[src/rtl/bt_pkg.sv]
// Shared baseband package: correlator state encoding, sync-word sizes and the
// link-state based sync-word selection also used by the TX sync insertion.
package bt_pkg;

  localparam int SW_W  = 64;
  localparam int ERR_W = 7;
  localparam logic [ERR_W-1:0] FILL_FULL = 7'd64;

  typedef enum logic [1:0] {
    IDLE   = 2'd0,
    FILL   = 2'd1,
    SEARCH = 2'd2,
    FOUND  = 2'd3
  } corr_state_e;

  function automatic logic [SW_W-1:0] select_syncword(
    input logic            conns,
    input logic            page,
    input logic            ps,
    input logic            mpr,
    input logic            spr,
    input logic            inquiry_diac,
    input logic [SW_W-1:0] sw_cac,
    input logic [SW_W-1:0] sw_dac,
    input logic [SW_W-1:0] sw_diac,
    input logic [SW_W-1:0] sw_giac
  );
    logic [SW_W-1:0] sw;
    if (conns) begin
      sw = sw_cac;
    end else if (page | ps | mpr | spr) begin
      sw = sw_dac;
    end else if (inquiry_diac) begin
      sw = sw_diac;
    end else begin
      sw = sw_giac;
    end
    return sw;
  endfunction

endpackage

[src/rtl/popcount64.sv]
// Mismatch counter: number of differing bits between the shift register and
// the selected sync word.
module popcount64
  import bt_pkg::*;
(
  input  logic [SW_W-1:0]  i_a,
  input  logic [SW_W-1:0]  i_b,
  output logic [ERR_W-1:0] o_cnt
);

  // Sum of XOR bits; the caller registers the result.
  always_comb begin
    o_cnt = {ERR_W{1'b0}};
    for (int i = 0; i < SW_W; i++) begin
      o_cnt = o_cnt + {{(ERR_W-1){1'b0}}, i_a[i] ^ i_b[i]};
    end
  end

endmodule

[src/rtl/syncword_correlator.sv]
// Access-code correlator: shifts rxbit, compares against the selected sync word
// inside a search window and flags the trailer start to the header stage.
// Optional macro SYNCCORR_STATS_EN adds saturating find/timeout counters.
module syncword_correlator
  import bt_pkg::*;
#(
  parameter int WIN_W = 12
) (
  input  logic             clk_6M,
  input  logic             rstz,
  input  logic             p_1us,
  input  logic             rxbit,
  input  logic             rx_search_st_p,
  input  logic             rx_search_abort,
  input  logic             page,
  input  logic             ps,
  input  logic             mpr,
  input  logic             spr,
  input  logic             conns,
  input  logic             regi_inquiryDIAC,
  input  logic [SW_W-1:0]  regi_syncword_CAC,
  input  logic [SW_W-1:0]  regi_syncword_DAC,
  input  logic [SW_W-1:0]  regi_syncword_DIAC,
  input  logic [SW_W-1:0]  regi_syncword_GIAC,
  input  logic [ERR_W-1:0] regi_corr_threshold,
  input  logic [WIN_W-1:0] regi_search_win,
  output logic             rx_trailer_st_p,
  output logic             sync_found,
  output logic             sync_timeout_p,
  output logic [ERR_W-1:0] corr_err,
  output logic             search_active
`ifdef SYNCCORR_STATS_EN
  ,
  output logic [15:0]      sync_found_cnt,
  output logic [15:0]      sync_timeout_cnt
`endif
);

  corr_state_e      r_state, w_state_nxt;
  logic [SW_W-1:0]  r_sr, r_syncword;
  logic [ERR_W-1:0] r_fill_cnt, r_corr_err, w_popcnt;
  logic [WIN_W-1:0] r_win_cnt;
  logic             r_v0, r_v1;
  logic             r_trailer, r_found, r_timeout, r_active;
  logic             w_trailer_nxt, w_found_nxt, w_timeout_nxt, w_active_nxt;
  logic             w_restart, w_searching, w_shift, w_eval, w_match, w_expire;
  logic             w_match_evt, w_expire_evt;

  popcount64 u_popcount (
    .i_a   (r_sr),
    .i_b   (r_syncword),
    .o_cnt (w_popcnt)
  );

  assign w_restart    = rx_search_st_p & ~rx_search_abort;
  assign w_searching  = (r_state == FILL) || (r_state == SEARCH);
  assign w_shift      = p_1us & w_searching;
  assign w_eval       = r_v1 & w_searching;
  assign w_match      = w_eval & (r_fill_cnt == FILL_FULL) & (r_corr_err <= regi_corr_threshold);
  assign w_expire     = w_eval & ~w_match & (r_win_cnt >= regi_search_win);
  assign w_match_evt  = w_match & ~rx_search_abort & ~rx_search_st_p;
  assign w_expire_evt = w_expire & ~rx_search_abort & ~rx_search_st_p;

  // Bit pipeline: shift at T, mismatch count at T+1, decision at T+2.
  always_ff @(posedge clk_6M or negedge rstz) begin
    if (!rstz) begin
      r_sr       <= {SW_W{1'b0}};
      r_syncword <= {SW_W{1'b0}};
      r_fill_cnt <= {ERR_W{1'b0}};
      r_win_cnt  <= {WIN_W{1'b0}};
      r_corr_err <= {ERR_W{1'b0}};
      r_v0       <= 1'b0;
      r_v1       <= 1'b0;
    end else if (w_restart) begin
      r_sr       <= {SW_W{1'b0}};
      r_syncword <= select_syncword(conns, page, ps, mpr, spr, regi_inquiryDIAC,
                                    regi_syncword_CAC, regi_syncword_DAC,
                                    regi_syncword_DIAC, regi_syncword_GIAC);
      r_fill_cnt <= {ERR_W{1'b0}};
      r_win_cnt  <= {WIN_W{1'b0}};
      r_v0       <= 1'b0;
      r_v1       <= 1'b0;
    end else if (rx_search_abort) begin
      r_v0 <= 1'b0;
      r_v1 <= 1'b0;
    end else begin
      if (w_shift) begin
        r_sr <= {r_sr[SW_W-2:0], rxbit};
        if (r_fill_cnt != FILL_FULL) r_fill_cnt <= r_fill_cnt + 7'd1;
        if (r_win_cnt != {WIN_W{1'b1}}) r_win_cnt <= r_win_cnt + {{(WIN_W-1){1'b0}}, 1'b1};
      end
      if (r_v0) r_corr_err <= w_popcnt;
      r_v0 <= w_shift;
      r_v1 <= r_v0;
    end
  end

  // State register.
  always_ff @(posedge clk_6M or negedge rstz) begin
    if (!rstz) r_state <= IDLE;
    else       r_state <= w_state_nxt;
  end

  // Next state: abort beats restart, restart beats everything else.
  always_comb begin
    w_state_nxt = r_state;
    if (rx_search_abort) begin
      w_state_nxt = IDLE;
    end else if (rx_search_st_p) begin
      w_state_nxt = FILL;
    end else begin
      case (r_state)
        IDLE:    w_state_nxt = IDLE;
        FILL:    w_state_nxt = w_expire ? IDLE : ((r_fill_cnt == FILL_FULL) ? SEARCH : FILL);
        SEARCH:  w_state_nxt = w_match ? FOUND : (w_expire ? IDLE : SEARCH);
        FOUND:   w_state_nxt = p_1us ? IDLE : FOUND;
        default: w_state_nxt = IDLE;
      endcase
    end
  end

  // Output decode; the trailer is held until the consumer's next p_1us.
  always_comb begin
    w_trailer_nxt = r_trailer;
    w_found_nxt   = r_found;
    w_timeout_nxt = 1'b0;
    if (rx_search_abort) begin
      w_trailer_nxt = 1'b0;
    end else if (rx_search_st_p) begin
      w_trailer_nxt = 1'b0;
      w_found_nxt   = 1'b0;
    end else if (w_match) begin
      w_trailer_nxt = 1'b1;
      w_found_nxt   = 1'b1;
    end else if (w_expire) begin
      w_timeout_nxt = 1'b1;
    end else if ((r_state == FOUND) && p_1us) begin
      w_trailer_nxt = 1'b0;
    end else begin
      w_trailer_nxt = r_trailer;
    end
    w_active_nxt = (w_state_nxt == FILL) || (w_state_nxt == SEARCH);
  end

  // Registered outputs.
  always_ff @(posedge clk_6M or negedge rstz) begin
    if (!rstz) begin
      r_trailer <= 1'b0;
      r_found   <= 1'b0;
      r_timeout <= 1'b0;
      r_active  <= 1'b0;
    end else begin
      r_trailer <= w_trailer_nxt;
      r_found   <= w_found_nxt;
      r_timeout <= w_timeout_nxt;
      r_active  <= w_active_nxt;
    end
  end

  assign rx_trailer_st_p = r_trailer;
  assign sync_found      = r_found;
  assign sync_timeout_p  = r_timeout;
  assign corr_err        = r_corr_err;
  assign search_active   = r_active;

`ifdef SYNCCORR_STATS_EN
  logic [15:0] r_found_cnt, r_timeout_cnt;

  // Saturating event counters, cleared by reset only.
  always_ff @(posedge clk_6M or negedge rstz) begin
    if (!rstz) begin
      r_found_cnt   <= 16'd0;
      r_timeout_cnt <= 16'd0;
    end else begin
      if (w_match_evt && (r_found_cnt != 16'hFFFF)) r_found_cnt <= r_found_cnt + 16'd1;
      if (w_expire_evt && (r_timeout_cnt != 16'hFFFF)) r_timeout_cnt <= r_timeout_cnt + 16'd1;
    end
  end

  assign sync_found_cnt   = r_found_cnt;
  assign sync_timeout_cnt = r_timeout_cnt;
`endif

endmodule
[config.mk]
export PLATFORM = asap7
export DESIGN_NAME = syncword_correlator
export DESIGN_NICKNAME = d
export VERILOG_FILES = /design/src/rtl/bt_pkg.sv /design/src/rtl/popcount64.sv /design/src/rtl/syncword_correlator.sv
export SDC_FILE = /design/constraint.sdc
export NUM_CORES = 1
export LEC_CHECK = 0
export BUFFER_PORTS_ARGS = -buffer_cell BUFx2_ASAP7_75t_R
export CAP_MARGIN = 15
export CORE_MARGIN = 2
export CORE_UTILIZATION = 56
export CORNER = TC
export CTS_CLUSTER_DIAMETER = 15
export DETAILED_ROUTE_END_ITERATION = 12
export MAX_ROUTING_LAYER = M5
export PLACE_DENSITY_LB_ADDON = 0.08
export REMOVE_ABC_BUFFERS = 1
export SYNTH_ARGS = -nofsm -noshare
export SYNTH_HDL_FRONTEND = slang
export SYNTH_SLANG_ARGS = --single-unit
[constraint.sdc]
# times in ps, capacitances in fF
create_clock -name clk_6M -period 1035 [get_ports clk_6M]
set_input_delay 103.5 -clock clk_6M [delete_from_list [all_inputs] [get_ports clk_6M]]
set_output_delay 103.5 -clock clk_6M [all_outputs]
set_load 5 [all_outputs]
# Word-level counts from Yosys, hierarchy flattened
# Index checks and enable logic that the tools add are counted.
[word_totals]
regBits = 162
in_bits = 287
out_inout_bits = 11
word_cells = 218
[op_classes]
addsub = 65
order_cmp = 2
n_eq_ne = 10
n_mux = 37
n_bitwise = 77
n_reduce_logical = 15
[op_table]
columns = ["op", "count"]
rows = [
  ["adder 7 x 1 -> 7 bit", 62],
  ["2-to-1 mux 64 bit", 6],
  ["bitwise XOR 1 bit", 64],
  ["2-to-1 mux 12 bit", 4],
  ["2-to-1 mux 7 bit", 4],
  ["2-to-1 mux 1 bit", 15],
  ["2-to-1 mux 2 bit", 7],
  ["adder 12 x 1 -> 12 bit (second input constant)", 1],
  ["greater-or-equal comparator 12 bit", 1],
  ["!= test 12 bit (second input constant)", 1],
  ["AND reduction 3 bit", 3],
  ["one-hot mux 2 bit (4 select lines)", 1],
  ["nonzero test 2 bit", 4],
  ["adder 7 x 1 -> 7 bit (second input constant)", 1],
  ["AND 1 bit", 7],
  ["equality test 7 bit (second input constant)", 1],
  ["<= comparator 7 bit", 1],
  ["!= test 7 bit (second input constant)", 1],
  ["equality test 2 bit (second input constant)", 3],
  ["AND reduction 2 bit", 3],
  ["equality test 2 x 1 -> 1 bit (second input constant)", 2],
  ["!= test 4 bit (second input constant)", 1],
  ["nonzero test 4 bit", 1],
  ["inverter 1 bit", 3],
  ["other kinds (6)", 9],
]

# Longest topological paths before layout
# Gate-level depths: netlist (run 1).
[logic_depth]
ltp_word = 64
depth_mapped = 27
mapped_depth_nobuf = 27

# By module
# From an unflattened synthesis (run 1), not the netlist that was laid out.
[unflattened]
cells_unflattened = 1370
hier_area_um2 = 172.860
[modules_own_cells]
columns = ["mod", "instances", "cells_per_inst", "area_per_inst_um2", "seq_area_each_um2"]
rows = [
  ["syncword_correlator", 1, 1134, 143.321, 61.411],
  ["popcount64", 1, 236, 29.539, 0.000],
]

# Worst setup path after synthesis (run 1)
# OpenSTA, ideal clock, no wires.
[synth_path]
path_kind = "register -> register"
from = "register r_sr[1]"
to = "register r_corr_err[4], in the netlist corr_err[4]"
setup_ps = 19.5
t_arrival_ps = 857.4
required_ps = 1015.5
slack_ps = 158.1
stages_incl_launch_ff = 26
path_buffers = 0
period_less_slack_ps = 876.9
path_cell_list = "DFFASRHQNx1 XOR2x2 XOR2x2 FAx1 INVx1 FAx1 INVx1 FAx1 INVx1 XNOR2x2 FAx1 INVx1 FAx1 INVx1 FAx1 INVx1 FAx1 INVx1 FAx1 INVx1 FAx1 MAJx2 MAJx2 XNOR2x2 XNOR2x2 AO21x1"
[synth_between]
elab_chain_len = 64
[synth_rtl]
columns = ["element", "line_no", "rtl"]
rows = [
  ["from (decl)", "syncword_correlator.sv:40", "logic [SW_W-1:0] r_sr, r_syncword;"],
  ["from (signal assigned)", "syncword_correlator.sv:67", "r_sr <= {SW_W{1'b0}};"],
  ["from (signal assigned)", "syncword_correlator.sv:75", "r_sr <= {SW_W{1'b0}};"],
  ["from (signal assigned)", "syncword_correlator.sv:88", "r_sr <= {r_sr[SW_W-2:0], rxbit};"],
  ["bitwise XOR 1 bit", "popcount64.sv:15", "o_cnt = o_cnt + {{(ERR_W-1){1'b0}}, i_a[i] ^ i_b[i]};"],
  ["adder 1 x 1 -> 2 bit", "popcount64.sv:15", ""],
  ["adder 7 x 1 -> 7 bit (62 in a row)", "popcount64.sv:15", ""],
  ["to (signal assigned)", "syncword_correlator.sv:71", "r_corr_err <= {ERR_W{1'b0}};"],
  ["to (signal assigned)", "syncword_correlator.sv:92", "if (r_v0) r_corr_err <= w_popcnt;"],
  ["to (decl)", "syncword_correlator.sv:41", "logic [ERR_W-1:0] r_fill_cnt, r_corr_err, w_popcnt;"],
]
# No other way between the ends.
# A chain may end at the register's enable or synchronous reset.

# Worst setup path in the final report (run 1)
[layout_path]
from = "register r_sr[1]"
to = "register r_corr_err[5], in the netlist corr_err[5]"
# The elaborated chain is that of the path after synthesis.

==> flow_summary.yaml, run 1 <==
clocking:
  cts_tree: "done"
  postCtsSetupRepairBufs: 0
  cts_resized: 0
  clock-sinks: 162
  clk_pin_slew_ps: 19
  insertion_delay_ps: 88
  root_buffer: "BUFx4"
  cts_hold_buf: 0
  htreeDepth: 4
  numCtsBuffers: 17
  ctsLongestPathBuffers: 2
timing:
  rsz0062_at_grt: "no"
  fin_crit_sh_pct: 91.7
  finalCriticalPeriod_ps: 949
  tightest_slew_ps: 262
  finalSetupViolations: 0
  finClkSkew_ps: 8.87
  relSlewSlack_pct: 18.2
  finalSetupTns_ps: 0
  finalMaxSlewViolations: 0
  fmax_mhz: 1050
  hold_viol_final: 0
floorplanning:
  io_pins: 298
  die_width_um: 21.3
  coreArea_um2: 293
  rows: 63
  initial_core_util_pct: 57.4
  dieArea_um2: 455
  die_y_um: 21.3
synth:
  yosysTopAreaCellShare_pct: 36.5
  yosysMostFrequentCell: "INVx1"
  synth_top_cell_by_area: "DFFASRHQNx1"
  netlist_top_cells_area: "DFFASRHQNx1 37%, OA211x2 9.3%, NAND2x1 7.5%"
  syn_inst: 1226
  synth_ff_type: "DFFASRHQNx1"
  syn_area_um2: 168
  yosys-top-cells-count: "232 x INVx1, 162 x DFFASRHQNx1, 145 x NAND2x1"
  yosysWarnings: 1
  synth_cell_types: 44
  synth_area_per_cell_um2: 0.137
  synth-simple-area-share_pct: 11.7
  synth_seq_cells: 162
  synthAdderAreaFrac_pct: 7.01
  synth-xor-area-share_pct: 8.03
  synth_comb_area_leader: "compound AO/OA/AOI/OAI gates"
  postSynth.asyncResetShare_pct: 100
  ys_seq_area_share_pct: 36.5
  synth-compound-area-share_pct: 27.5
final_layout:
  fin_nets: 1976
  antenna_cells: 0
  drive_above_1_share_pct: 37.4
  area_growth_pct: 20.4
critical_path:
  arrival_ps: 1015
  worstSetupPathType: "reg -> reg"
  worstPathRequired_ps: 1102
  crit_fanout: 4
  worstSetupEndpointType: "flip-flop"
  startpoint_type: "flip-flop"
drt:
  drc: 0
  vias: 12130
  dr.pass1.iters: 4
  routed_wl_um: 3660
  vias_per_cell: 6.83
  wl_per_cell_um: 2.06
  drt_iter0_drc: 295
  ant_nets: 0
global_routing:
  overflow: 0
  grt_pass1_wl_um: 5770
  grt_pass1_vias: 11754
  grt_max_degree: 108
  track_usage_pct: 12.6
placement:
  portBuffers: 297
  gp_congestion: 0.652
  dp_hpwl_um: 2930
job:
  maxCapViolations: 0
status:
  status: "finished, final reports clean"
hold_path:
  hp-class: "in -> reg"
state kept, by name, summed over array words and instances (netlist names):
name             count
r_fill_cnt           7
r_v1                 1
corr_err             7
r_win_cnt           12
sync_timeout_p       1
search_active        1
r_v0                 1
r_syncword          64
rx_trailer_st_p      1
r_state              2
sync_found           1
r_sr                64
metal layers:
metal | share of wire (%) | wire length (um) | track usage [%]
M6 | 0 | 0 | -
M5 | 8.3 | 305 | 4.79
M4 | 11 | 417 | 4.31
M2 | 33 | 1220 | 19.8
M7 | 0 | 0 | -
M3 | 47 | 1710 | 18.8
path summary, 6_finish.rpt:
kind,from,end,slack (ps),depth (start not counted)
hold reg to reg,r_sr[0]$_DFFE_PN0P_,r_sr[1]$_DFFE_PN0P_,57,1
setup reg to reg,r_sr[1]$_DFFE_PN0P_,corr_err[5]$_DFFE_PN0P_,86,24
min in group asynchronous,rstz,r_syncword[39]$_DFFE_PN0P_,53,1
max in group asynchronous,rstz,corr_err[5]$_DFFE_PN0P_,783,2
setup / recovery,r_sr[1]$_DFFE_PN0P_,corr_err[5]$_DFFE_PN0P_,86,24
hold / removal,rx_search_abort,r_state[0]$_DFF_PN0_,43,2
final cells by class:
type                            count  area, um^2
Clock buffer                       18        3.57
Clock inverter                     14        2.87
Fill cell                        1628        90.6
Inverter                          232        10.1
Multi-Input combinational cell    757        91.1
Sequential cell                   162        61.4
Tap cell                          126        3.67
Tie cell                          162        7.09
Timing Repair Buffer              305        22.6
critical path: stages, from the launching register on:
cell         delay (ps)
DFFASRHQNx1          74
XOR2x2               39
XOR2x2               38
FAx1                 37
INVx1                18
FAx1                 24
INVx1                18
FAx1                 62
INVx1                25
XNOR2x2              42
FAx1                 23
INVx1                19
FAx1                 65
INVx1                23
FAx1                 41
INVx1                20
FAx1                 73
INVx1                18
FAx1                 84
MAJx2                53
MAJx2                31
AO21x1               24
OA221x2              26
XNOR2x2              28
OA21x2               20
cells in the final DEF, fill, tap and decap left out, types with 6 or more instances in the layout:
master,count
DFFASRHQNx1,162
TIEHIx1,162
XOR2x2,70
FAx1,52
OAI21x1,8
BUFx10,17
AND3x1,12
XNOR2x2,12
AOI21x1,67
OR3x1,14
OA21x2,14
OAI22x1,63
BUFx3,6
MAJx2,9
OR2x2,15
AO22x1,8
NAND2x1,145
OA211x2,134
AND2x2,10
INVx1,232
BUFx2,294
NOR2x1,9
AO21x1,82
per-stage QoR:
step	utilization, %	hold WS [ps]	cell area (um^2)	worst slack (ps)	std cells
after floorplan	-	58.2	170	106	1313
after global placement	66.9	59.5	196	131	1744
after detailed placement	66.9	60.3	196	102	1744
after CTS	69.1	40.7	202	87.5	1776
after global routing	69.1	38.5	202	49.9	1776
final	69.1	42.9	202	86.3	1776
logic make-up (layout without fill, tap and decap cells):
group           count (synthesis)  after routing
other cells                     1            162
fa+ha+maj                      61             61
compound gates                394            394
simple gates                  218            218
xor+xnor                       84             84
flops                         162            162
buf+inv                       306            569
Power of run 1 is left out: the tool's default activity adds up to more than one toggle a clock period on the data nets, which glitch-free logic cannot reach.
==> run 2: changes to the inputs <==
==> constraint.sdc (replaced) <==
# times in ps, capacitances in fF
create_clock -name clk_6M -period 1035 [get_ports clk_6M]
set_input_delay 207 -clock clk_6M [delete_from_list [all_inputs] [get_ports clk_6M]]
set_output_delay 207 -clock clk_6M [all_outputs]
set_load 5 [all_outputs]
==> flow_summary.yaml, run 2 (synthesized netlist as in run 1, its figures left out) <==
final_layout:
  mostFrequentLayoutCells: "294 x BUFx2, 232 x INVx1, 162 x DFFASRHQNx1, 162 x TIEHIx1, 145 x NAND2x1"
  antenna_cells: 0
  multi_input_comb_area_um2: 91.1
  area_growth_pct: 20.5
  top_regs: "r_sr (64), r_syncword (64), r_win_cnt (12)"
  final_common_cell: "BUFx2"
  fillers: 1585
  drive_above_1_share_pct: 37.4
  fin_nets: 1976
  register_area_um2: 61.4
timing:
  tightest_slew_ps: 317
  fin_crit_sh_pct: 90.8
  finalSetupViolations: 0
  holdWs_ps: 59.5
  rsz0062_at_grt: "no"
  finalCriticalPeriod_ps: 939
  hold_viol_final: 0
  relSlewSlack_pct: 1.02
  finalSetupTns_ps: 0
  finalMaxSlewViolations: 0
  fmax_mhz: 1060
  finClkSkew_ps: 6.87
drt:
  ant_nets: 0
  drc: 0
  dr.pass1.iters: 4
  wl_per_cell_um: 2.06
  vias: 12157
  drt_iter0_drc: 332
  vias_per_cell: 6.85
  routed_wl_um: 3660
clocking:
  htreeDepth: 4
  cts_hold_buf: 0
  clock-sinks: 162
  insertion_delay_ps: 87
  postCtsSetupRepairBufs: 0
  ctsLongestPathBuffers: 2
  numCtsBuffers: 17
  cts_tree: "done"
  clk_pin_slew_ps: 18
  root_buffer: "BUFx4"
  cts_resized: 0
job:
  maxCapViolations: 0
critical_path:
  arrival_ps: 1005
  crit_fanout: 3
  worstSetupEndpointType: "flip-flop"
  worstSetupPathType: "reg -> reg"
  startpoint_type: "flip-flop"
  worstPathRequired_ps: 1101
floorplanning:
  initial_core_util_pct: 57.4
  coreArea_um2: 293
  rows: 63
  die_y_um: 21.3
  io_pins: 298
  die_width_um: 21.3
  dieArea_um2: 455
status:
  status: "finished, final reports clean"
global_routing:
  overflow: 0
  grt_pass1_wl_um: 5770
  grt_pass1_vias: 11734
  track_usage_pct: 12.6
  grt_max_degree: 106
placement:
  portBuffers: 297
  dp_hpwl_um: 2910
  gp_congestion: 0.647
hold_path:
  hp-class: "reg -> reg"
==> run 2: cell count changes in the layout (fill, tap and decap cells not counted) <==
| cell | delta |
|---|---|
| INVx8 | +2 |
| INVx3 | -1 |
| CKINVDCx8 | -1 |
| INVx5 | +3 |
| BUFx10 | -1 |
| INVx6 | -1 |
| CKINVDCx10 | +1 |
| INVx4 | -2 |
| CKINVDCx5p33 | -1 |
| BUFx3 | -1 |
| CKINVDCx6p67 | +1 |
| BUFx6f | +1 |
==> run 2: per-stage QoR <==
step	util, %	instances	worst slack, ps	instance area, um^2
floorplan	-	1313	2.92	170
global placement	66.9	1744	132	196
detailed placement	66.9	1744	103	196
CTS	69.1	1776	93.3	203
global route	69.1	1776	50.4	203
finish	69.1	1776	95.7	203
==> run 2: worst max-delay path, cell delays in order, from the launching register on <==
cell and delay, ps:
DFFASRHQNx1 74, XOR2x2 40, XOR2x2 37, FAx1 38, INVx1 19, FAx1 24
INVx1 17, FAx1 63, INVx1 26, XNOR2x2 43, FAx1 40, INVx1 20
FAx1 44, INVx1 20, FAx1 43, INVx1 21, FAx1 41, INVx1 20
FAx1 85, INVx1 29, FAx1 34, MAJx2 36, MAJx2 30, INVx1 11
MAJx2 23, AND3x1 24, AO21x1 16
==> run 2: final cells by class <==
cell class / count / share of cell area [%]
clock inverter: 15 / 1.56
clock buffer: 17 / 1.66
multi-input combinational: 757 / 45.0
inverter: 232 / 5.01
tap: 126 / 1.81
sequential: 162 / 30.3
tie: 162 / 3.50
timing repair buffer: 305 / 11.2
==> run 2: final timing paths <==
path / startpoint / endpoint / slack, ps / cells past startpoint
hold reg to reg: r_sr[0]$_DFFE_PN0P_ / r_sr[1]$_DFFE_PN0P_ / 60 / 1
setup reg to reg: r_sr[1]$_DFFE_PN0P_ / corr_err[6]$_DFFE_PN0P_ / 96 / 26
hold / removal: r_sr[0]$_DFFE_PN0P_ / r_sr[1]$_DFFE_PN0P_ / 60 / 1
min in group asynchronous: rstz / r_syncword[39]$_DFFE_PN0P_ / 126 / 1
setup / recovery: r_sr[1]$_DFFE_PN0P_ / corr_err[6]$_DFFE_PN0P_ / 96 / 26
max in group asynchronous: rstz / r_syncword[43]$_DFFE_PN0P_ / 713 / 2
==> run 2: routing by layer <==
| metal | track usage [%] | wire length (um) |
|---|---|---|
| M7 | - | 0 |
| M6 | - | 0 |
| M5 | 4.89 | 297 |
| M4 | 3.97 | 401 |
| M3 | 18.8 | 1730 |
| M2 | 20.0 | 1230 |
Power of run 2 is left out for the same reason.
==> run 3: changes to the inputs <==
--- a/config.mk
+++ b/config.mk
@@ -12,9 +12,11 @@
 export CORNER = TC
 export CTS_CLUSTER_DIAMETER = 15
 export DETAILED_ROUTE_END_ITERATION = 12
+export GPL_TIMING_DRIVEN = 0
 export MAX_ROUTING_LAYER = M5
 export PLACE_DENSITY_LB_ADDON = 0.08
 export REMOVE_ABC_BUFFERS = 1
+export SKIP_CTS_REPAIR_TIMING = 1
 export SYNTH_ARGS = -nofsm -noshare
 export SYNTH_HDL_FRONTEND = slang
 export SYNTH_SLANG_ARGS = --single-unit
==> flow_summary.yaml, run 3 (synthesized netlist as in run 1, its figures left out) <==
status:
  status: "finished, final reports clean"
final_layout:
  final_core_util_pct: 70.9
  antenna_cells: 0
  top_regs: "r_sr (64), r_syncword (64), r_win_cnt (12)"
  fillers: 1594
  mostFrequentLayoutCells: "295 x BUFx2, 232 x INVx1, 162 x DFFASRHQNx1, 162 x TIEHIx1, 145 x NAND2x1"
  fin_nets: 1995
  final_common_cell: "BUFx2"
  stdcell_area_um2: 208
  drive_above_1_share_pct: 38.1
  area_growth_pct: 23.5
timing:
  finalCriticalPeriod_ps: 950
  relSlewSlack_pct: 32.5
  fin_crit_sh_pct: 91.8
  hold_viol_final: 0
  finClkSkew_ps: 7.41
  finalSetupViolations: 0
  finalMaxSlewViolations: 0
  tightest_slew_ps: 216
  rsz0062_at_grt: "no"
  fmax_mhz: 1050
critical_path:
  path_delay_family: "adder cells"
  crit_buf_inv: 7
  crit_chain: "XOR2x2, XOR2x2, FAx1, INVx1, FAx1, INVx1, FAx1, INVx1, XNOR2x2, FAx1, INVx1, FAx1, INVx1, FAx1, INVx1, FAx1, INVx1, FAx1, MAJx2, MAJx2, AO21x1, OA221x2, XNOR2x2, OA21x2"
  crit_path_frequent_cell: "FAx1"
  reg2reg_depth: 24
  path_depth: 24
  cpMaxStageDelayCell: "FAx1"
  r2r_setup_slack_ps: 85
  worstPathRequired_ps: 1100
  worstSetupEndpointType: "flip-flop"
  cpPeakStageDelay_ps: 83
  worstReg2RegEnd: "corr_err[5]$_DFFE_PN0P_"
  worstSetupPathType: "reg -> reg"
  arrival_ps: 1015
  timing.rr.start: "r_sr[0]$_DFFE_PN0P_"
  startpoint_type: "flip-flop"
  crit_fanout: 4
drt:
  vias_per_cell: 6.87
  drt_iter0_drc: 292
  ant_nets: 0
  vias: 12329
  dr.pass1.iters: 5
  routed_wl_um: 3710
  drc: 0
  wl_per_cell_um: 2.06
clocking:
  clk_pin_slew_ps: 21
  insertion_delay_ps: 87
  cts_tree: "done"
  root_buffer: "BUFx4"
  numCtsBuffers: 17
  htreeDepth: 4
  clock-sinks: 162
  ctsLongestPathBuffers: 2
floorplanning:
  coreArea_um2: 293
  dieArea_um2: 455
  rows: 63
  die_y_um: 21.3
  initial_core_util_pct: 57.4
  die_width_um: 21.3
  io_pins: 298
hold_path:
  hp-class: "reg -> reg"
  min_from: "r_sr[14]$_DFFE_PN0P_"
  min_to: "r_sr[15]$_DFFE_PN0P_"
  hold_depth: 1
placement:
  dp_hpwl_um: 3080
  dpl_cell_area_um2: 202
  portBuffers: 297
  gp_congestion: 0.626
job:
  maxCapViolations: 0
global_routing:
  grt_pass1_wl_um: 5820
  grt_max_degree: 67
  grt_pass1_vias: 11734
  track_usage_pct: 12.7
  overflow: 0
run 3: cell types whose count changed in the layout (fill, tap and decap cells not counted), sizes merged:
| cell | before | now |
|---|---|---|
| BUF | 322 | 345 |
| CKINVDC | 6 | 2 |
run 3: cell type report:
type / count / area [um^2] / share of cell area (%)
tie cells: 162 / 7.09 / 3.41
inverters: 232 / 10.1 / 4.89
clock buffers: 21 / 3.97 / 1.91
well taps: 126 / 3.67 / 1.77
flip-flops and latches: 162 / 61.4 / 29.6
multi-input cells: 757 / 91.1 / 43.9
repair buffers: 324 / 28.7 / 13.8
clock inverters: 11 / 1.60 / 0.772
run 3: worst register-to-register path, stage delays in order (launching register included):
cell,delay (ps)
DFFASRHQNx1,76
XOR2x2,43
XOR2x2,37
FAx1,36
INVx1,18
FAx1,24
INVx1,17
FAx1,63
INVx1,26
XNOR2x2,44
FAx1,24
INVx1,18
FAx1,64
INVx1,22
FAx1,40
INVx1,19
FAx1,73
INVx1,19
FAx1,83
MAJx2,53
MAJx2,31
AO21x1,25
OA221x2,27
XNOR2x2,29
OA21x2,20
run 3: worst max-delay path by stage:
stage / to / from / slack (ps)
floorplan: r_sr[10]$_DFFE_PN0P_ / rx_search_abort / 3
global placement: r_sr[15]$_DFFE_PN0P_ / rx_search_abort / -268
detailed placement: corr_err[5]$_DFFE_PN0P_ / r_sr[0]$_DFFE_PN0P_ / 93
CTS: corr_err[5]$_DFFE_PN0P_ / r_sr[0]$_DFFE_PN0P_ / 84
global route: corr_err[5]$_DFFE_PN0P_ / r_sr[0]$_DFFE_PN0P_ / 45
finish: corr_err[5]$_DFFE_PN0P_ / r_sr[0]$_DFFE_PN0P_ / 85
run 3: metrics by stage:
step | worst slack (ps) | hold slack, ps | setup TNS [ps] | cells
after global placement | -268 | 59.9 | -16459 | 1736
after detailed placement | 93.2 | 60.9 | 0 | 1763
after global routing | 45.1 | 61.5 | 0 | 1795
after floorplan | 2.92 | 58.2 | 0 | 1313
after CTS | 83.6 | 60.7 | 0 | 1795
final | 84.6 | 58.8 | 0 | 1795
run 3: metal layers:
metal	GRT usage [%]	wire length (um)	vias to the layer above
M2	20.7	1240	6719
M1	-	-	4661
M6	-	0	0
M3	18.5	1720	760
M5	5.58	333	0
M7	-	0	-
M4	3.64	408	189
Power of run 3 is left out for the same reason.
